<file path="src/rtl/risc_pkg.sv">
// Shared definitions for the handshake accumulator core: opcodes, FSM states
// and instruction-field helpers usable at any data/address width.
package risc_pkg;

  localparam logic [2:0] OP_HLT = 3'd0;
  localparam logic [2:0] OP_SKZ = 3'd1;
  localparam logic [2:0] OP_ADD = 3'd2;
  localparam logic [2:0] OP_AND = 3'd3;
  localparam logic [2:0] OP_XOR = 3'd4;
  localparam logic [2:0] OP_LDA = 3'd5;
  localparam logic [2:0] OP_STO = 3'd6;
  localparam logic [2:0] OP_JMP = 3'd7;

  typedef enum logic [2:0] {
    ST_FETCH,
    ST_DECODE,
    ST_EXEC_RD,
    ST_EXEC_WR,
    ST_PAUSE,
    ST_HALTED
  } state_e;

  // Widest instruction word the helpers accept; callers zero-extend into it.
  localparam int IR_MAX = 64;

  function automatic logic [2:0] opcode_of(input logic [IR_MAX-1:0] ir,
                                           input int dwidth);
    return 3'(ir >> (dwidth - 3));
  endfunction

  function automatic logic [IR_MAX-1:0] operand_of(input logic [IR_MAX-1:0] ir,
                                                   input int awidth);
    return ir & ((IR_MAX'(1) << awidth) - IR_MAX'(1));
  endfunction

endpackage

</file>
<file path="src/rtl/risc_alu_p.sv">
// Accumulator ALU: combines the accumulator with a memory operand according
// to the opcode; opcodes without a data result pass the accumulator through.
module risc_alu_p
  import risc_pkg::*;
#(
  parameter int DWIDTH = 8
) (
  input  logic [DWIDTH-1:0] acc_i,
  input  logic [DWIDTH-1:0] rdata_i,
  input  logic [2:0]        opcode_i,
  output logic [DWIDTH-1:0] result_o
);

  always_comb begin
    // NOTE: default assigned first so every path drives result_o and no latch is inferred.
    result_o = acc_i;
    case (opcode_i)
      OP_ADD:  result_o = acc_i + rdata_i;
      OP_AND:  result_o = acc_i & rdata_i;
      OP_XOR:  result_o = acc_i ^ rdata_i;
      OP_LDA:  result_o = rdata_i;
      default: result_o = acc_i;
    endcase
  end

endmodule

</file>
<file path="src/rtl/risc_core_hs.sv">
// Parametrised accumulator CPU with a req/ack memory bus; stalls on any memory
// latency, supports single-step pause and resume from halt.
module risc_core_hs
  import risc_pkg::*;
#(
  parameter int                AWIDTH   = 5,
  parameter int                DWIDTH   = 8,
  parameter logic [AWIDTH-1:0] RESET_PC = '0
) (
  input  logic              clk,
  input  logic              rst,
  output logic              mem_req,
  output logic              mem_we,
  output logic [AWIDTH-1:0] mem_addr,
  output logic [DWIDTH-1:0] mem_wdata,
  input  logic [DWIDTH-1:0] mem_rdata,
  input  logic              mem_ack,
  input  logic              step_mode,
  input  logic              go,
  output logic              halt,
  output logic              retire,
  output logic [AWIDTH-1:0] pc,
  output logic [DWIDTH-1:0] acc
);

  if (DWIDTH < AWIDTH + 3 || DWIDTH > IR_MAX) begin : g_width_check
    $error("risc_core_hs: DWIDTH must be at least AWIDTH+3 and at most IR_MAX");
  end

  state_e            state_q, state_d;
  logic [AWIDTH-1:0] pc_q, pc_d;
  logic [DWIDTH-1:0] acc_q, acc_d;
  logic [DWIDTH-1:0] ir_q, ir_d;
  logic              req_q, req_d;
  logic              retire_d;

  logic [2:0]        opcode;
  logic [AWIDTH-1:0] op_addr;
  logic [DWIDTH-1:0] alu_result;
  logic              xfer;
  state_e            end_state;

  assign opcode    = opcode_of(IR_MAX'(ir_q), DWIDTH);
  assign op_addr   = AWIDTH'(operand_of(IR_MAX'(ir_q), AWIDTH));
  // An ack only counts while our own request is up.
  assign xfer      = req_q & mem_ack;
  assign end_state = step_mode ? ST_PAUSE : ST_FETCH;

  risc_alu_p #(.DWIDTH(DWIDTH)) u_alu (
    .acc_i   (acc_q),
    .rdata_i (mem_rdata),
    .opcode_i(opcode),
    .result_o(alu_result)
  );

  always_comb begin
    state_d  = state_q;
    pc_d     = pc_q;
    acc_d    = acc_q;
    ir_d     = ir_q;
    retire_d = 1'b0;

    case (state_q)
      ST_FETCH: begin
        if (xfer) begin
          ir_d    = mem_rdata;
          pc_d    = pc_q + 1'b1;
          state_d = ST_DECODE;
        end
      end
      ST_DECODE: begin
        case (opcode)
          OP_HLT: begin
            retire_d = 1'b1;
            state_d  = ST_HALTED;
          end
          OP_SKZ: begin
            if (acc_q == '0) pc_d = pc_q + 1'b1;
            retire_d = 1'b1;
            state_d  = end_state;
          end
          OP_JMP: begin
            pc_d     = op_addr;
            retire_d = 1'b1;
            state_d  = end_state;
          end
          OP_STO:  state_d = ST_EXEC_WR;
          default: state_d = ST_EXEC_RD;
        endcase
      end
      ST_EXEC_RD: begin
        if (xfer) begin
          acc_d    = alu_result;
          retire_d = 1'b1;
          state_d  = end_state;
        end
      end
      ST_EXEC_WR: begin
        if (xfer) begin
          retire_d = 1'b1;
          state_d  = end_state;
        end
      end
      ST_PAUSE, ST_HALTED: begin
        if (go) state_d = ST_FETCH;
      end
      default: state_d = ST_FETCH;
    endcase

    // Request is registered from the next state so it rises with bus-state entry
    // and is low for the first FETCH cycle after reset.
    req_d = (state_d == ST_FETCH) || (state_d == ST_EXEC_RD) || (state_d == ST_EXEC_WR);
  end

  always_ff @(posedge clk) begin
    // NOTE: state registers use non-blocking assignments so all update together at the edge.
    if (rst) begin
      state_q <= ST_FETCH;
      pc_q    <= RESET_PC;
      acc_q   <= '0;
      ir_q    <= '0;
      req_q   <= 1'b0;
    end else begin
      state_q <= state_d;
      pc_q    <= pc_d;
      acc_q   <= acc_d;
      ir_q    <= ir_d;
      req_q   <= req_d;
    end
  end

  assign mem_req   = req_q;
  assign mem_we    = (state_q == ST_EXEC_WR);
  assign mem_addr  = (state_q == ST_FETCH) ? pc_q : op_addr;
  assign mem_wdata = acc_q;
  assign halt      = (state_q == ST_HALTED);
  assign retire    = retire_d;
  assign pc        = pc_q;
  assign acc       = acc_q;

endmodule

</file>
<file path="config.mk">
export PLATFORM = asap7
export DESIGN_NAME = risc_core_hs
export DESIGN_NICKNAME = d
export VERILOG_FILES = /design/src/rtl/risc_pkg.sv /design/src/rtl/risc_alu_p.sv /design/src/rtl/risc_core_hs.sv
export SDC_FILE = /design/constraint.sdc
export NUM_CORES = 1
export LEC_CHECK = 0
export BUFFER_PORTS_ARGS = -buffer_cell BUFx4_ASAP7_75t_R
export CAP_MARGIN = 20
export CORE_MARGIN = 1
export CORE_UTILIZATION = 55
export CORNER = TC
export DETAILED_ROUTE_END_ITERATION = 12
export PLACE_DENSITY_LB_ADDON = 0.25
export SLEW_MARGIN = 20
export SYNTH_ARGS = -nofsm -noshare
export SYNTH_HDL_FRONTEND = slang
export SYNTH_SLANG_ARGS = --single-unit
</file>
<file path="constraint.sdc">
# times in ps, capacitances in fF
create_clock -name clk -period 372 [get_ports clk]
set_input_delay 111.6 -clock clk [delete_from_list [all_inputs] [get_ports clk]]
set_output_delay 111.6 -clock clk [all_outputs]
set_load 3 [all_outputs]
</file>
<file path="asap7_excerpts/config.mk">
# From asap7/config.mk (excerpt)
# A value set with ?= is a default, which the design's own settings replace.
export DONT_USE_CELLS          = *x1p*_ASAP7* *xp*_ASAP7*
export DONT_USE_CELLS          += SDF* ICG*
export IO_PLACER_H             ?= M4
export IO_PLACER_V             ?= M5
export MIN_ROUTING_LAYER       ?= M2
export MIN_CLK_ROUTING_LAYER   ?= M4
export MAX_ROUTING_LAYER       ?= M7
</file>
<file path="asap7_excerpts/tech.lef">
# From asap7/lef/asap7_tech_1x_201209.lef (excerpt)
LAYER M1
  TYPE ROUTING ;
  DIRECTION VERTICAL ;
  PITCH 0.036 ;
  WIDTH 0.018 ;
END M1
LAYER M2
  TYPE ROUTING ;
  DIRECTION HORIZONTAL ;
  WIDTH 0.018 ;
  PITCH 0.045 0.036 ;
END M2
LAYER M3
  TYPE ROUTING ;
  DIRECTION VERTICAL ;
  PITCH 0.036 ;
  WIDTH 0.018 ;
END M3
LAYER M4
  TYPE ROUTING ;
  DIRECTION HORIZONTAL ;
  PITCH 0.048 ;
  WIDTH 0.024 ;
END M4
LAYER M5
  TYPE ROUTING ;
  DIRECTION VERTICAL ;
  PITCH 0.048 ;
  WIDTH 0.024 ;
END M5
LAYER M6
  TYPE ROUTING ;
  DIRECTION HORIZONTAL ;
  PITCH 0.064 ;
  WIDTH 0.032 ;
END M6
LAYER M7
  TYPE ROUTING ;
  DIRECTION VERTICAL ;
  PITCH 0.064 ;
  WIDTH 0.032 ;
  TYPE ROUTING ;
  DIRECTION VERTICAL ;
END M7
# From asap7/lef/asap7sc7p5t_28_R_1x_220121a.lef (excerpt)
SITE asap7sc7p5t
  CLASS CORE ;
  SIZE 0.054 BY 0.270 ;
END asap7sc7p5t
</file>
<file path="asap7_excerpts/setRC.tcl">
# From asap7/setRC.tcl (excerpt)
# kohm/um and fF/um, for estimates until the routed wires are extracted.
set_layer_rc -layer M2 -resistance 4.62311E-02 -capacitance 1.84542E-01
set_layer_rc -layer M3 -resistance 3.63251E-02 -capacitance 1.53955E-01
set_layer_rc -layer M4 -resistance 2.03083E-02 -capacitance 1.89434E-01
set_layer_rc -layer M5 -resistance 1.93005E-02 -capacitance 1.71593E-01
set_layer_rc -layer M6 -resistance 1.18619E-02 -capacitance 1.76146E-01
set_layer_rc -layer M7 -resistance 1.25311E-02 -capacitance 1.47030E-01
set_wire_rc -signal -resistance 3.23151E-02 -capacitance 1.73323E-01
set_wire_rc -clock -resistance 5.13971E-02 -capacitance 1.44549E-01
</file>
<file path="asap7_excerpts/cells.lib">
/* An excerpt, not the whole library; the values are those that the flow read. It holds, for a
   selection of cell families, the type with the most instances after synthesis of run 1. It also
   covers part of the worst setup path after synthesis of run 1. Some of that path's arcs have their
   delay table, with only the index points near the path's slews and loads. Of an arc's conditions,
   only those that set its delay on the path are kept. Further tables are examples, with their first
   few index points only. All files have the units and conditions of the first. Everything else is
   left out. */
/* asap7/lib/NLDM/asap7sc7p5t_AO_RVT_TT_nldm_211120.lib.gz */
library (asap7sc7p5t_AO_RVT_TT_nldm_211120) {
  delay_model : table_lookup;
  capacitive_load_unit (1,ff);
  leakage_power_unit : "1pW";
  time_unit : "1ps";
  voltage_unit : "1V";
  input_threshold_pct_fall : 50;
  input_threshold_pct_rise : 50;
  nom_temperature : 25;
  nom_voltage : 0.7;
  output_threshold_pct_fall : 50;
  output_threshold_pct_rise : 50;
  slew_lower_threshold_pct_fall : 10;
  slew_lower_threshold_pct_rise : 10;
  slew_upper_threshold_pct_fall : 90;
  slew_upper_threshold_pct_rise : 90;
  operating_conditions (PVT_0P7V_25C) {
    process : 1;
    temperature : 25;
    voltage : 0.7;
  }
  lu_table_template (delay_template_7x7_x1) {
    variable_1 : input_net_transition;
    variable_2 : total_output_net_capacitance;
  }
  cell (AO211x2_ASAP7_75t_R) {
    area : 0.23328;
    pin (Y) {
      direction : output;
      function : "(A1 * A2) + (B) + (C)";
      max_capacitance : 92.16;
      timing () {
        related_pin : "B";
        timing_sense : positive_unate;
        timing_type : combinational;
        when : "(A1 * !A2 * !C)";
        cell_rise (delay_template_7x7_x1) {
          index_1 ("10, 20");
          index_2 ("1.44, 2.88");
          values ( \
            "24.521, 28.1776", \
            "27.9248, 31.5754" \
          );
        }
      }
    }
    pin (A1) {
      direction : input;
      capacitance : 0.904652;
      rise_capacitance : 0.889725;
      fall_capacitance : 0.904652;
    }
    pin (A2) {
      direction : input;
      capacitance : 0.85239;
      rise_capacitance : 0.844793;
      fall_capacitance : 0.85239;
    }
    pin (B) {
      direction : input;
      capacitance : 0.820134;
      rise_capacitance : 0.806436;
      fall_capacitance : 0.820134;
    }
    pin (C) {
      direction : input;
      capacitance : 0.859869;
      rise_capacitance : 0.859869;
      fall_capacitance : 0.858046;
    }
  }
  cell (AO221x1_ASAP7_75t_R) {
    area : 0.1458;
    pin (Y) {
      direction : output;
      function : "(A1 * A2) + (B1 * B2) + (C)";
      max_capacitance : 46.08;
      timing () {
        related_pin : "B2";
        timing_sense : positive_unate;
        timing_type : combinational;
        when : "(A1 * !A2 * B1 * !C)";
        cell_rise (delay_template_7x7_x1) {
          index_1 ("5, 10, 20");
          index_2 ("1.44, 2.88");
          values ( \
            "26.6994, 33.1593", \
            "27.7765, 34.2354", \
            "29.9758, 36.4479" \
          );
        }
      }
    }
    pin (A1) {
      direction : input;
      capacitance : 0.47191;
      rise_capacitance : 0.464921;
      fall_capacitance : 0.47191;
    }
    pin (A2) {
      direction : input;
      capacitance : 0.437606;
      rise_capacitance : 0.435392;
      fall_capacitance : 0.437606;
    }
    pin (B1) {
      direction : input;
      capacitance : 0.517836;
      rise_capacitance : 0.517645;
      fall_capacitance : 0.517836;
    }
    pin (B2) {
      direction : input;
      capacitance : 0.484954;
      rise_capacitance : 0.484954;
      fall_capacitance : 0.479405;
    }
    pin (C) {
      direction : input;
      capacitance : 0.481658;
      rise_capacitance : 0.475252;
      fall_capacitance : 0.481658;
    }
  }
}
/* asap7/lib/NLDM/asap7sc7p5t_INVBUF_RVT_TT_nldm_220122.lib.gz */
library (asap7sc7p5t_INVBUF_RVT_TT_nldm_211120) {
  lu_table_template (delay_template_7x7_x1) {
    variable_1 : input_net_transition;
    variable_2 : total_output_net_capacitance;
  }
  cell (BUFx2_ASAP7_75t_R) {
    area : 0.0729;
    leakage_power () {
      value : 136.426;
    }
    pin (Y) {
      direction : output;
      function : "A";
      max_capacitance : 92.16;
    }
    pin (A) {
      direction : input;
      capacitance : 0.534279;
      rise_capacitance : 0.534279;
      fall_capacitance : 0.53423;
    }
  }
  cell (INVx1_ASAP7_75t_R) {
    area : 0.04374;
    leakage_power () {
      value : 51.1588;
    }
    pin (Y) {
      direction : output;
      function : "!A";
      max_capacitance : 46.08;
      timing () {
        related_pin : "A";
        timing_sense : negative_unate;
        timing_type : combinational;
        cell_rise (delay_template_7x7_x1) {
          index_1 ("40, 80, 160");
          index_2 ("0.72, 1.44");
          values ( \
            "15.6899, 20.6986", \
            "21.0838, 28.1233", \
            "28.5652, 38.3047" \
          );
        }
      }
    }
    pin (A) {
      direction : input;
      capacitance : 0.619928;
      rise_capacitance : 0.619928;
      fall_capacitance : 0.619647;
    }
  }
}
/* asap7/lib/NLDM/asap7sc7p5t_SEQ_RVT_TT_nldm_220123.lib */
library (asap7sc7p5t_SEQ_RVT_TT_nldm_220123) {
  power_lut_template (passive_power_template_7x1) {
    variable_1 : input_transition_time;
  }
  cell (DFFHQNx1_ASAP7_75t_R) {
    area : 0.2916;
    leakage_power () {
      value : 229.737;
    }
    pin (QN) {
      direction : output;
      function : "IQN";
      max_capacitance : 46.08;
    }
    pin (CLK) {
      direction : input;
      capacitance : 0.474736;
      rise_capacitance : 0.474467;
      fall_capacitance : 0.474736;
      internal_power () {
        when : "(!D * !QN)";
        fall_power (passive_power_template_7x1) {
          index_1 ("5, 10");
          values ( \
            "0.573837, 0.570405" \
          );
        }
      }
    }
    pin (D) {
      direction : input;
      capacitance : 0.558822;
      rise_capacitance : 0.558822;
      fall_capacitance : 0.555706;
    }
    ff (IQN,IQNN) {
      clocked_on : "CLK";
      next_state : "!D";
    }
  }
}
/* asap7/lib/NLDM/asap7sc7p5t_SIMPLE_RVT_TT_nldm_211120.lib.gz */
library (asap7sc7p5t_SIMPLE_RVT_TT_nldm_211120) {
  lu_table_template (delay_template_7x7_x1) {
    variable_1 : input_net_transition;
    variable_2 : total_output_net_capacitance;
  }
  power_lut_template (power_template_7x7_x1) {
    variable_1 : input_transition_time;
    variable_2 : total_output_net_capacitance;
  }
  cell (AND3x1_ASAP7_75t_R) {
    area : 0.08748;
    leakage_power () {
      value : 100.76;
    }
    pin (Y) {
      direction : output;
      function : "(A * B * C)";
      max_capacitance : 46.08;
    }
    pin (A) {
      direction : input;
      capacitance : 0.589755;
      rise_capacitance : 0.589102;
      fall_capacitance : 0.589755;
    }
    pin (B) {
      direction : input;
      capacitance : 0.553015;
      rise_capacitance : 0.553015;
      fall_capacitance : 0.541101;
    }
    pin (C) {
      direction : input;
      capacitance : 0.55229;
      rise_capacitance : 0.55229;
      fall_capacitance : 0.539277;
    }
  }
  cell (AND5x1_ASAP7_75t_R) {
    area : 0.11664;
    pin (Y) {
      direction : output;
      function : "(A * B * C * D * E)";
      max_capacitance : 368.64;
      timing () {
        related_pin : "C";
        timing_sense : positive_unate;
        timing_type : combinational;
        cell_rise (delay_template_7x7_x1) {
          index_1 ("10, 20, 40");
          index_2 ("5.76, 11.52");
          values ( \
            "60.15, 83.6899", \
            "62.0912, 85.6268", \
            "65.6967, 89.2544" \
          );
        }
      }
    }
    pin (A) {
      direction : input;
      capacitance : 0.515454;
      rise_capacitance : 0.513543;
      fall_capacitance : 0.515454;
    }
    pin (B) {
      direction : input;
      capacitance : 0.467662;
      rise_capacitance : 0.467662;
      fall_capacitance : 0.45698;
    }
    pin (C) {
      direction : input;
      capacitance : 0.466734;
      rise_capacitance : 0.466734;
      fall_capacitance : 0.454886;
    }
    pin (D) {
      direction : input;
      capacitance : 0.468173;
      rise_capacitance : 0.468173;
      fall_capacitance : 0.455267;
    }
    pin (E) {
      direction : input;
      capacitance : 0.505024;
      rise_capacitance : 0.505024;
      fall_capacitance : 0.491115;
    }
  }
  cell (FAx1_ASAP7_75t_R) {
    area : 0.20412;
    pin (CON) {
      direction : output;
      function : "(!A * !B) + (!A * !CI) + (!B * !CI)";
      max_capacitance : 46.08;
      timing () {
        related_pin : "CI";
        timing_sense : negative_unate;
        timing_type : combinational;
        when : "(A * !B)";
        cell_fall (delay_template_7x7_x1) {
          index_1 ("10, 20, 40");
          index_2 ("1.44, 2.88");
          values ( \
            "20.0678, 28.4641", \
            "23.1991, 31.6901", \
            "29.6789, 38.1638" \
          );
        }
      }
    }
    pin (SN) {
      direction : output;
      function : "(A * B * !CI) + (A * !B * CI) + (!A * B * CI) + (!A * !B * !CI)";
      max_capacitance : 46.08;
    }
    pin (A) {
      direction : input;
      capacitance : 1.82696;
      rise_capacitance : 1.82329;
      fall_capacitance : 1.82696;
    }
    pin (B) {
      direction : input;
      capacitance : 1.99671;
      rise_capacitance : 1.99586;
      fall_capacitance : 1.99671;
    }
    pin (CI) {
      direction : input;
      capacitance : 1.49446;
      rise_capacitance : 1.4923;
      fall_capacitance : 1.49446;
    }
  }
  cell (MAJx2_ASAP7_75t_R) {
    area : 0.13122;
    pin (Y) {
      direction : output;
      function : "(A * B) + (A * C) + (B * C)";
      max_capacitance : 92.16;
      timing () {
        related_pin : "C";
        timing_sense : positive_unate;
        timing_type : combinational;
        when : "(A * !B)";
        cell_rise (delay_template_7x7_x1) {
          index_1 ("5, 10, 20");
          index_2 ("1.44, 2.88");
          values ( \
            "22.9437, 26.6765", \
            "24.3646, 28.1007", \
            "26.8897, 30.6036" \
          );
        }
      }
    }
    pin (A) {
      direction : input;
      capacitance : 0.597618;
      rise_capacitance : 0.597254;
      fall_capacitance : 0.597618;
    }
    pin (B) {
      direction : input;
      capacitance : 1.12771;
      rise_capacitance : 1.11877;
      fall_capacitance : 1.12771;
    }
    pin (C) {
      direction : input;
      capacitance : 0.95901;
      rise_capacitance : 0.95901;
      fall_capacitance : 0.958178;
    }
  }
  cell (NAND2x1_ASAP7_75t_R) {
    area : 0.08748;
    leakage_power () {
      value : 91.2355;
    }
    pin (Y) {
      direction : output;
      function : "(!A) + (!B)";
      max_capacitance : 46.08;
      internal_power () {
        related_pin : "B";
        rise_power (power_template_7x7_x1) {
          index_1 ("5, 10");
          index_2 ("0.72, 1.44");
          values ( \
            "0.193895, 0.201608", \
            "0.186267, 0.19231" \
          );
        }
      }
    }
    pin (A) {
      direction : input;
      capacitance : 0.990183;
      rise_capacitance : 0.990183;
      fall_capacitance : 0.953971;
    }
    pin (B) {
      direction : input;
      capacitance : 0.990331;
      rise_capacitance : 0.988843;
      fall_capacitance : 0.990331;
    }
  }
}
</file>
# After elaboration in Yosys (flattened, before gate mapping)
# Index checks and enable logic that the tools add are counted.
# op_classes
n_addsub	2
n_lt_le_gt_ge	0
n_mux	15
eq_ne	17
n_reduce_logical	15
div_mod_pow	0
shifts	0
multipliers	0
bitwise	3
# op_table
op	n
$pmux W8 S4	1
$pmux W5 S2	2
$eq A3 B2 Y1 const B	6
$eq A3 B3 Y1 const B	6
$mux W5	3
$mux W3	4
$pmux W3 S4	1
$logic_not A3 Y1	3
$pmux W3 S3	1
$add A8 B8 Y8	1
$and A8 B8 Y8	1
$logic_not A8 Y1	1
$xor A8 B8 Y8	1
$eq A3 B1 Y1 const B	2
$reduce_or A2 Y1	3
$add A5 B1 Y5 const B	1
$reduce_and A4 Y1	1
$reduce_bool A4 Y1	1
$ne A3 B2 Y1 const B	1
$ne A3 B3 Y1 const B	1
$reduce_and A3 Y1	1
$reduce_or A3 Y1	1
$logic_or A1 B1 Y1	2
$mux W1	2
5 further kinds	5
# word_totals
input_bits	13
mem_count	0
mem_bits_ro	0
latchBits	0
regBits	25
ram_bits	0
word_cells	57
output_inout_bits	30

# Depth between registers and ports, before layout
# Gate-level depths: netlist of run 1.
# logic_depth
word_depth	7
ltp_mapped	9
mapped_depth_nobuf	9

# By module
# Synthesis of run 1 repeated with hierarchy kept, for this count alone.
# unflattened
cells_unflattened	305
area_unflattened_um2	34.219
# modules_own_cells
mod	cells_each	area_each_um2	n_inst	seq_area_each_um2
risc_core_hs	170	20.456	1	7.290
risc_alu_p	135	13.764	1	0.000

# Worst setup path before layout of run 1
# Ideal clock, no wire load.
# synth_timing
path_type	input to register
start	input mem_rdata[0]
end	register acc_q[6] (netlist: acc[6])
setup_time_ps	19.3
required_ps	352.7
path_stages	7
path_buffers	0
path_slack_ps	62.1
t_arrival_ps	290.6
path_cell_list	AND2x2 FAx1 INVx1 MAJx2 AO221x1 AND5x1 AO211x2
# synth_via
elab_chain_len	2
# synth_lines
element	line_no	rtl
start, declared	risc_core_hs.sv:16	input logic [DWIDTH-1:0] mem_rdata,
$add A8 B8 Y8	risc_alu_p.sv:18	OP_ADD: result_o = acc_i + rdata_i;
$pmux W8 S4	risc_alu_p.sv:17	case (opcode_i)
end signal, assigned	risc_core_hs.sv:120	acc_q <= '0;
end signal, assigned	risc_core_hs.sv:126	acc_q <= acc_d;
end, declared	risc_core_hs.sv:32	logic [DWIDTH-1:0] acc_q, acc_d;
# No other way between the ends.
# A chain may end at the register's enable or synchronous reset.

# Worst setup path in the final report of run 1
# layout_timing
start	register state_q[2]
end	output mem_addr[2]
# layout_via
elab_chain_len	2
# layout_lines
element	line_no	rtl
start, declared	risc_core_hs.sv:30	state_e state_q, state_d;
start signal, assigned	risc_core_hs.sv:124	state_q <= state_d;
$logic_not A3 Y1	risc_core_hs.sv:134	assign mem_addr = (state_q == ST_FETCH) ? pc_q : op_addr;
$mux W5	risc_core_hs.sv:134	
end, declared	risc_core_hs.sv:14	output logic [AWIDTH-1:0] mem_addr,
# No other way between the ends.

# Use of the excerpt's cells after synthesis of run 1
# synth_cell_usage
cell	n	area_um2
INVx1	29	1.268
DFFHQNx1	25	7.290
NAND2x1	23	2.012
BUFx2	18	1.312
AND3x1	17	1.487
AO221x1	4	0.583
MAJx2	4	0.525
AND5x1	3	0.350
AO211x2	1	0.233
FAx1	1	0.204
types not in the excerpt (25)	140	15.630
all cells	265	30.895

# Cell delays on the worst setup path before layout of run 1
# Ideal clock, no wire load.
# synth_path_start
path_type	input to register
input_arrival_ps	111.6
# synth_path_arcs
cell	pins	edge_in_out	input_slew_ps	fanout	output_load_fF	cell_delay_ps
AND2x2	B->Y	rise->rise	0.0	1	1.49	17.9
FAx1	CI->CON	rise->fall	13.0	2	1.46	21.1
INVx1	A->Y	fall->rise	42.1	1	0.96	17.7
MAJx2	C->Y	rise->rise	19.9	2	1.45	26.9
AO221x1	B2->Y	rise->rise	14.0	2	1.46	28.7
AND5x1	C->Y	rise->rise	20.4	1	0.81	41.9
AO211x2	B->Y	rise->rise	17.5	1	0.56	24.8
# synth_path_end
t_arrival_ps	290.6
required_ps	352.7
path_slack_ps	62.1

==> impl_metrics.toml, run 1 <==
[floorplanning]
start_util_pct = 56.9
coreArea_um2 = 54.3
die_h_um = 9.49
die_area_um2 = 90.1
rows = 27
die_w_um = 9.49
io_pins = 43

[worst_setup_path]
reg2reg_from = "ir_q[6]$_SDFFE_PP0P_"
arrival_ps = 253
cp_max_fo = 5
start_kind = "flop"
worstRegToRegCells = 8
regToRegSetupSlack_ps = 45
cp.required_ps = 260
crit_type = "reg -> out"
end_kind = "output port"
reg2reg_to = "acc[3]$_SDFFE_PP0P_"

[hold_path]
holdPathEnd = "acc[4]$_SDFFE_PP0P_"
hold_path_class = "reg -> reg"
hp-start = "acc[4]$_SDFFE_PP0P_"
worst_hold_path.num_cells = 1

[timing]
fmax_mhz = 2750
relSlewSlack_pct = 71.0
min_period_ps = 364
fin_skew_ps = 4.35
period_share_pct = 97.9
tightestPinTransition_ps = 92.9
holdWs_ps = 69.4
finalSetupViolCount = 0
hold_viol = 0
finalMaxSlewViolations = 0
worst_slack_ps = 7.75

[synth]
netlist.area_leader.share_pct = 23.6
yosysTopAreaCell = "DFFHQNx1"
async_flop_share_pct = 0
yosysUniqueCellTypes = 35
synth_common_cells = "INVx1 (29), DFFHQNx1 (25), NAND2x1 (23)"
yosys-top-cells-area = "DFFHQNx1 (24%), NAND2x1 (6.5%), OA211x2 (5.7%), AND3x1 (4.8%), AO21x1 (4.8%)"
yosysSeqAreaShare_pct = 23.6
synthFlopType = "DFFHQNx1"
syn_avg_cell_area_um2 = 0.117
syn-cell-area_um2 = 30.9
yosys_warnings = 1
yosys.cell_count.top_type = "INVx1"
syn_inst = 265
syn_nets = 279
ys_ff_latch = 25

[placed_design]
hpwl_um = 494
numPortBuffers = 42
place.gp.congestion = 0.581
post-place-ws_ps = 28.0
dp_cells = 345

[cts]
h-tree-depth = 1
clock_path_buffers = 2
root_buffer = "BUFx2"
tritoncts = "done"
clk_latency_ps = 52
cts_buffers = 3
ctsHoldBuffers = 0
clock_sinks = 25
clkTransAtPathRegs_ps = 46

[routing]
drc = 0
wl_um = 649
firstDrtPassIters = 4
routedWlPerCell_um = 1.81
ant_nets = 0
vias = 2511
drtIter0Drc = 66
avgViaCountPerCell = 7.01

[grt]
grt_util_all_layers_pct = 8.83
grt_max_degree = 14
overflow = 0
grt_pass1_vias = 2343
grt_pass1_wl_um = 1030

[job]
cap_violations = 0

[power_and_ir_drop]
irDropWorstVdd_uv = 1660
leakage_uw = 0.0379
cellPowerDensity_mw_per_mm2 = 6520

[cells_and_area]
layout.nets = 319
drive_above_1_share_pct = 44.7
n_antenna_cell = 0
layout.cells.non_filler = 358
area_delta_synth_final_pct = 19.1

[outcome]
outcome = "finished clean"
sequential cells by signal, summed over array words and instances (netlist names):
name / count
pc: 5
state_q: 3
mem_req: 1
acc: 8
ir_q: 8
logic make-up after synthesis:
kind of cell             share of synthesized area (%)
adder cells (fa/ha/maj)                           2.36
XOR/XNOR                                          6.28
buffers and inverters                             10.1
AO/OA/AOI/OAI                                     29.2
flip-flops                                        23.6
AND/OR/NAND/NOR                                   28.5
layer usage:
| metal | global-route usage (%) | wire length [um] |
|---|---|---|
| M2 | 19.1 | 223 |
| M3 | 18.8 | 335 |
| M4 | 2.30 | 71 |
| M5 | 2.26 | 18 |
| M6 | 0 | 0 |
| M7 | 0 | 0 |
worst max-delay path, cell delays in order (launching register included):
cell      delay [ps]
DFFHQNx1          63
INVx1             22
OR3x2             50
NAND2x1           15
OA21x2            23
BUFx4             25
worst max path at each step:
stage | from | to | slack, ps | depth (start not counted)
floorplan | mem_rdata[0] | acc[6]$_SDFFE_PP0P_ | 62 | 7
global placement | mem_ack | retire | 30 | 4
detailed placement | mem_ack | retire | 28 | 4
CTS | state_q[1]$_SDFF_PP0_ | mem_addr[2] | 0.3 | 5
global route | state_q[2]$_SDFF_PP0_ | mem_addr[2] | -0.4 | 5
finish | state_q[2]$_SDFF_PP0_ | mem_addr[2] | 8 | 5
cell usage in the layout (no fill, tap or decap), types with 5 or more instances in the layout:
cell type and count:
OA211x2 15, BUFx3 14, DFFHQNx1 23, OAI21x1 7
AND3x1 17, INVx2 5, NAND2x1 23, BUFx4 42
INVx1 27, AND2x2 13, XNOR2x2 8, OR3x1 11
OR2x2 5, AO21x1 17, AND4x1 5, OA21x2 14
NOR2x1 10
metrics by stage:
step	util [%]	cell area [um^2]	total power, uW	TNS, ps
floorplan	-	30.9	178	0
global route	67.7	36.8	246	-0.380
detailed placement	65.6	35.6	200	0
CTS	67.1	36.5	237	0
global placement	65.6	35.6	199	0
finish	67.7	36.8	240	0
layout make-up:
cell class | instances | area [um^2]
clock buffers | 4 | 0.292
fillers | 306 | 17.5
inverters | 32 | 1.47
multi-input cells | 187 | 20.6
flip-flops and latches | 25 | 7.32
well taps | 54 | 1.57
repair buffers | 56 | 5.51
where the power goes:
group | internal (uW) | switching, uW
logic | 52.9 | 54.5
clock network | 11.0 | 26.0
registers | 89.6 | 5.86
total | 154 | 86.4
what timing repair did:
| action | 4_1_cts | 5_1_grt |
|---|---|---|
| setup buffers | 6 | 2 |
| endpoints found under the hold margin | 0 | 0 |
| gates resized for setup | 3 | 3 |
| pin swaps | 1 | 1 |
| cloned | 0 | 1 |
| endpoints found under the setup margin | 6 | 6 |
No activity file was read; power rests on OpenSTA's default activity.
==> inputs of run 2 (changes only) <==
==> constraint.sdc (replaced) <==
# times in ps, capacitances in fF
create_clock -name clk -period 440 [get_ports clk]
set_input_delay 132 -clock clk [delete_from_list [all_inputs] [get_ports clk]]
set_output_delay 132 -clock clk [all_outputs]
set_load 3 [all_outputs]
==> run 2 against run 1 <==
  * Largest power group unchanged
  * Clock skew shrank 0.39 ps
  * Wire length shrank 4.8%
  * Worst hold slack lost 0.37 ps
  * Sequential share of layout area grew 0.59 points
  * Die area is the same
  * Cell area shrank 3.1%
  * Critical path depth shrank 1
  * Critical endpoint is now retire
  * First-iteration DRC count shrank 39%
  * Final cell count shrank 3.4%
  * Power shrank 19%
  * Register-to-register slack gained 79 ps
  * Clock power shrank 19%
  * Largest cell class unchanged
==> impl_metrics.toml, run 2 (same netlist as run 1, synthesis figures left out) <==
[outcome]
outcome = "finished clean"

[cells_and_area]
final_cell_mix = "BUFx4 (42), INVx1 (29), DFFHQNx1 (24)"
layout_commonest_cell = "BUFx4"
layout.nets = 307
fin_util_pct = 65.6
area_delta_synth_final_pct = 15.4
drive_above_1_share_pct = 41.1
n_antenna_cell = 0
postLayoutCellArea_um2 = 35.7
nFillCells = 327

[timing]
tightestPinTransition_ps = 107
finalMaxSlewViolations = 0
period_share_pct = 97.4
finalSetupViolCount = 0
setup_tns_ps = 0
relSlewSlack_pct = 66.7
fin_skew_ps = 3.96
rsz0062_at_grt = "false"
hold_viol = 0
fmax_mhz = 2330
min_period_ps = 428

[cts]
clkTransAtPathRegs_ps = 43
postCtsSetupBuffers = 0
ctsHoldBuffers = 0
root_buffer = "BUFx2"
cts_resized = 0
tritoncts = "done"
h-tree-depth = 1
clk_latency_ps = 50
cts_buffers = 3
clock_sinks = 25
clock_path_buffers = 2

[power_and_ir_drop]
cellPowerDensity_mw_per_mm2 = 5470
switching_share_pct = 36.0
switchingPower_uw = 70.2
clockPowerShare_pct = 15.4
irDropWorstVdd_uv = 1530
power.internal_uw = 125
power_frac_seq_pct = 42.2
leakage_uw = 0.0357
pwr-share-comb_pct = 42.4
totalPowerFinal_uw = 195

[grt]
grt_pass1_wl_um = 992
grt_max_degree = 16
grt_util_all_layers_pct = 8.54
overflow = 0
grt_pass1_vias = 2299

[routing]
drc = 0
firstDrtPassIters = 2
wl_um = 618
vias = 2461
avgViaCountPerCell = 7.11
wl_m4_um = 66
ant_nets = 0
drtIter0Drc = 40
route.m3.wl_um = 308
drt-m2-wl_um = 227
routedWlPerCell_um = 1.79

[worst_setup_path]
start_kind = "flop"
cpMaxStageDelayCell = "DFFHQNx1"
crit_type = "reg -> out"
cp.required_ps = 308
arrival_ps = 296
cp_slowest_stage_delay_ps = 95
cp_max_fo = 11
reg2reg_from = "ir_q[7]$_SDFFE_PP0P_"
crit_path_start = "ir_q[7]$_SDFFE_PP0P_"
path_cells = "INVx1 -> OAI21x1 -> AO32x1 -> BUFx4"
end_kind = "output port"

[hold_path]
hp-start = "acc[4]$_SDFFE_PP0P_"
hold_path_class = "reg -> reg"

[placed_design]
numPortBuffers = 42
place_area_um2 = 35.4
place.gp.congestion = 0.571
hpwl_um = 481

[job]
cap_violations = 0

[floorplanning]
io_pins = 43
die_w_um = 9.49
die_h_um = 9.49
die_area_um2 = 90.1
start_util_pct = 56.9
rows = 27
coreArea_um2 = 54.3
## run 2: metal layers
| metal | up-vias | part of all wire [%] | GRT usage, % |
|---|---|---|---|
| M3 | 156 | 50 | 18.4 |
| M1 | 975 | - | - |
| M6 | 0 | 0 | 0 |
| M2 | 1307 | 37 | 18.0 |
| M4 | 23 | 11 | 2.43 |
| M7 | - | 0 | 0 |
| M5 | 0 | 2.4 | 2.21 |
## run 2: cell type report
type                    count  area [um^2]  share of cell area (%)
well taps                  54         1.57                    4.42
multi-input cells         186         20.5                    57.5
repair buffers             45         4.55                    12.8
inverters                  32         1.44                    4.05
clock buffers               4        0.292                   0.818
flip-flops and latches     25         7.30                    20.5
## run 2: power by group through the flow
stage                     Clock, uW  Combinational, uW  Sequential, uW
after global placement            0               81.7            85.2
after global routing           32.2               86.0            82.6
final                          30.0               82.7            82.3
after detailed placement          0               82.3            85.3
after floorplan                   0               67.0            83.3
after CTS                      30.6               82.6            82.2
## run 2: stage by stage
stage	hold slack (ps)	instances	worst slack, ps
6_report	69.0	346	11.6
3_5_place_dp	70.0	342	55.3
3_3_place_gp	68.9	342	56.8
2_1_floorplan	64.6	265	101
4_1_cts	69.1	346	4.65
5_1_grt	73.1	346	3.70
## run 2: critical path, delay by kind of cell (launching register included)
family	cells	cell delay [ps]
flops	1	95
buf+inv	2	88
compound gates	2	61
## run 2: final timing paths
| path | endpoint | slack (ps) | cells past startpoint |
|---|---|---|---|
| worst max-delay path | retire | 12 | 4 |
| worst max register to register | acc[7]$_SDFFE_PP0P_ | 124 | 6 |
| worst min register to register | acc[4]$_SDFFE_PP0P_ | 69 | 1 |
| worst min-delay path | acc[4]$_SDFFE_PP0P_ | 69 | 1 |
==> inputs of run 3 (changes only) <==
--- a/config.mk
+++ b/config.mk
@@ -8,8 +8,9 @@
 export BUFFER_PORTS_ARGS = -buffer_cell BUFx4_ASAP7_75t_R
 export CAP_MARGIN = 20
 export CORE_MARGIN = 1
-export CORE_UTILIZATION = 55
+export CORE_UTILIZATION = 45
 export CORNER = TC
+export CTS_CLUSTER_SIZE = 10
 export DETAILED_ROUTE_END_ITERATION = 12
 export PLACE_DENSITY_LB_ADDON = 0.25
 export SLEW_MARGIN = 20
==> constraint.sdc (replaced) <==
# times in ps, capacitances in fF
create_clock -name clk -period 480 [get_ports clk]
set_input_delay 144 -clock clk [delete_from_list [all_inputs] [get_ports clk]]
set_output_delay 144 -clock clk [all_outputs]
set_load 3 [all_outputs]
==> run 3 against run 2 <==
  * Clock-buffer cell count unchanged
  * Clock skew is 3.9 ps higher
  * Final cell count is 1.7% higher
  * Sequential share of layout area decreased by 0.34 points
  * Power increased by 2.0%
  * Die area rose by 17%
  * Register-to-register slack gained 45 ps
  * Wire length up 2.8%
  * Worst hold slack gained 0.23 ps
  * Global-route usage is 1.2 points lower
  * Critical path depth grew 1
  * Critical endpoint is now mem_addr[4]
==> impl_metrics.toml, run 3 (same netlist as run 1, synthesis figures left out) <==
[cts]
root_buffer = "BUFx2"
h-tree-depth = 1
ctsHoldBuffers = 0
clock_path_buffers = 2
clock_sinks = 25
cts_buffers = 3
tritoncts = "done"
clkTransAtPathRegs_ps = 51
postCtsSetupBuffers = 0
clk_latency_ps = 54
cts_resized = 0

[worst_setup_path]
crit_type = "reg -> out"
path_cells = "INVx1 -> OR3x1 -> NAND2x1 -> OA21x2 -> BUFx4"
end_kind = "output port"
crit_family = "flip-flops"
cpMaxStageDelayCell = "DFFHQNx1"
arrival_ps = 308
cp.required_ps = 336
cp_slowest_stage_delay_ps = 88
path_buf_inv = 2
cp_max_fo = 10
start_kind = "flop"

[floorplanning]
die_h_um = 10.3
rows = 30
start_util_pct = 46.5
coreArea_um2 = 66.5
io_pins = 43
die_area_um2 = 106
die_w_um = 10.3

[power_and_ir_drop]
leakage_uw = 0.0363
irDropWorstVdd_uv = 1520
cellPowerDensity_mw_per_mm2 = 5500

[timing]
rsz0062_at_grt = "false"
min_period_ps = 452
fmax_mhz = 2210
hold_viol = 0
finalMaxSlewViolations = 0
period_share_pct = 94.2
setup_tns_ps = 0
fin_skew_ps = 7.86
relSlewSlack_pct = 66.7
tightestPinTransition_ps = 106
finalSetupViolCount = 0

[grt]
grt_util_all_layers_pct = 7.36
overflow = 0
grt_max_degree = 17
grt_pass1_wl_um = 1050
grt_pass1_vias = 2308

[routing]
firstDrtPassIters = 3
ant_nets = 0
vias = 2432
routedWlPerCell_um = 1.80
wl_m4_um = 44
drt-m2-wl_um = 270
wl_um = 635
avgViaCountPerCell = 6.91
route.m3.wl_um = 302
drtIter0Drc = 79
drc = 0

[cells_and_area]
drive_above_1_share_pct = 40.8
layout_commonest_cell = "BUFx4"
layout.cells.non_filler = 352
layout.nets = 307
nFillCells = 384
final_cell_mix = "BUFx4 (42), INVx1 (29), DFFHQNx1 (25)"
area_delta_synth_final_pct = 17.1
n_antenna_cell = 0

[outcome]
outcome = "finished clean"

[placed_design]
hpwl_um = 492
numPortBuffers = 42
place.gp.congestion = 0.562
dp_cells = 348

[hold_path]
hold_path_class = "reg -> reg"

[job]
cap_violations = 0
## run 3: cell types whose count changed in the layout (fill, tap and decap cells not counted)
cell and change:
BUFx24 +1, DFFHQNx2 -1, BUFx2 -1, DFFHQNx1 +1
## run 3: worst paths after layout
kind / startpoint / end / slack [ps] / cells after the start
worst max register to register: ir_q[7]$_SDFFE_PP0P_ / acc[7]$_SDFFE_PP0P_ / 169 / 6
worst max-delay path: state_q[2]$_SDFF_PP0_ / mem_addr[4] / 28 / 5
worst min-delay path: acc[4]$_SDFFE_PP0P_ / acc[4]$_SDFFE_PP0P_ / 69 / 1
worst min register to register: acc[4]$_SDFFE_PP0P_ / acc[4]$_SDFFE_PP0P_ / 69 / 1
## run 3: stage by stage
step | cell area [um^2] | util, % | hold WS (ps) | worst slack (ps) | total power [uW]
2_1_floorplan | 30.9 | - | 64.6 | 117 | 138
3_3_place_gp | 35.5 | 53.4 | 68.9 | 72.4 | 153
3_5_place_dp | 35.5 | 53.4 | 69.4 | 71.6 | 154
4_1_cts | 36.2 | 54.4 | 68.9 | 26.3 | 200
5_1_grt | 36.2 | 54.4 | 71.8 | 13.6 | 205
6_report | 36.2 | 54.4 | 69.3 | 27.8 | 199
## run 3: cell type report
cell class | instances | area, um^2 | share of cell area [%]
clock buffers | 4 | 0.656 | 1.81
multi-input cells | 186 | 20.5 | 56.6
well taps | 60 | 1.75 | 4.83
repair buffers | 45 | 4.55 | 12.6
flip-flops and latches | 25 | 7.29 | 20.1
inverters | 32 | 1.44 | 3.99
## run 3: report_power, final
group	switching, uW	internal [uW]
combinational	39.3	36.6
clock	20.9	27.1
sequential	5.66	69.2
## run 3: layer usage
| metal | global-route usage [%] | vias to the layer above | share of wire, % |
|---|---|---|---|
| M7 | 0 | - | 0 |
| M6 | 0 | 0 | 0 |
| M5 | 1.71 | 0 | 2.5 |
| M4 | 1.50 | 18 | 6.9 |
| M3 | 14.5 | 119 | 48 |
| M2 | 17.8 | 1319 | 43 |
| M1 | - | 976 | - |
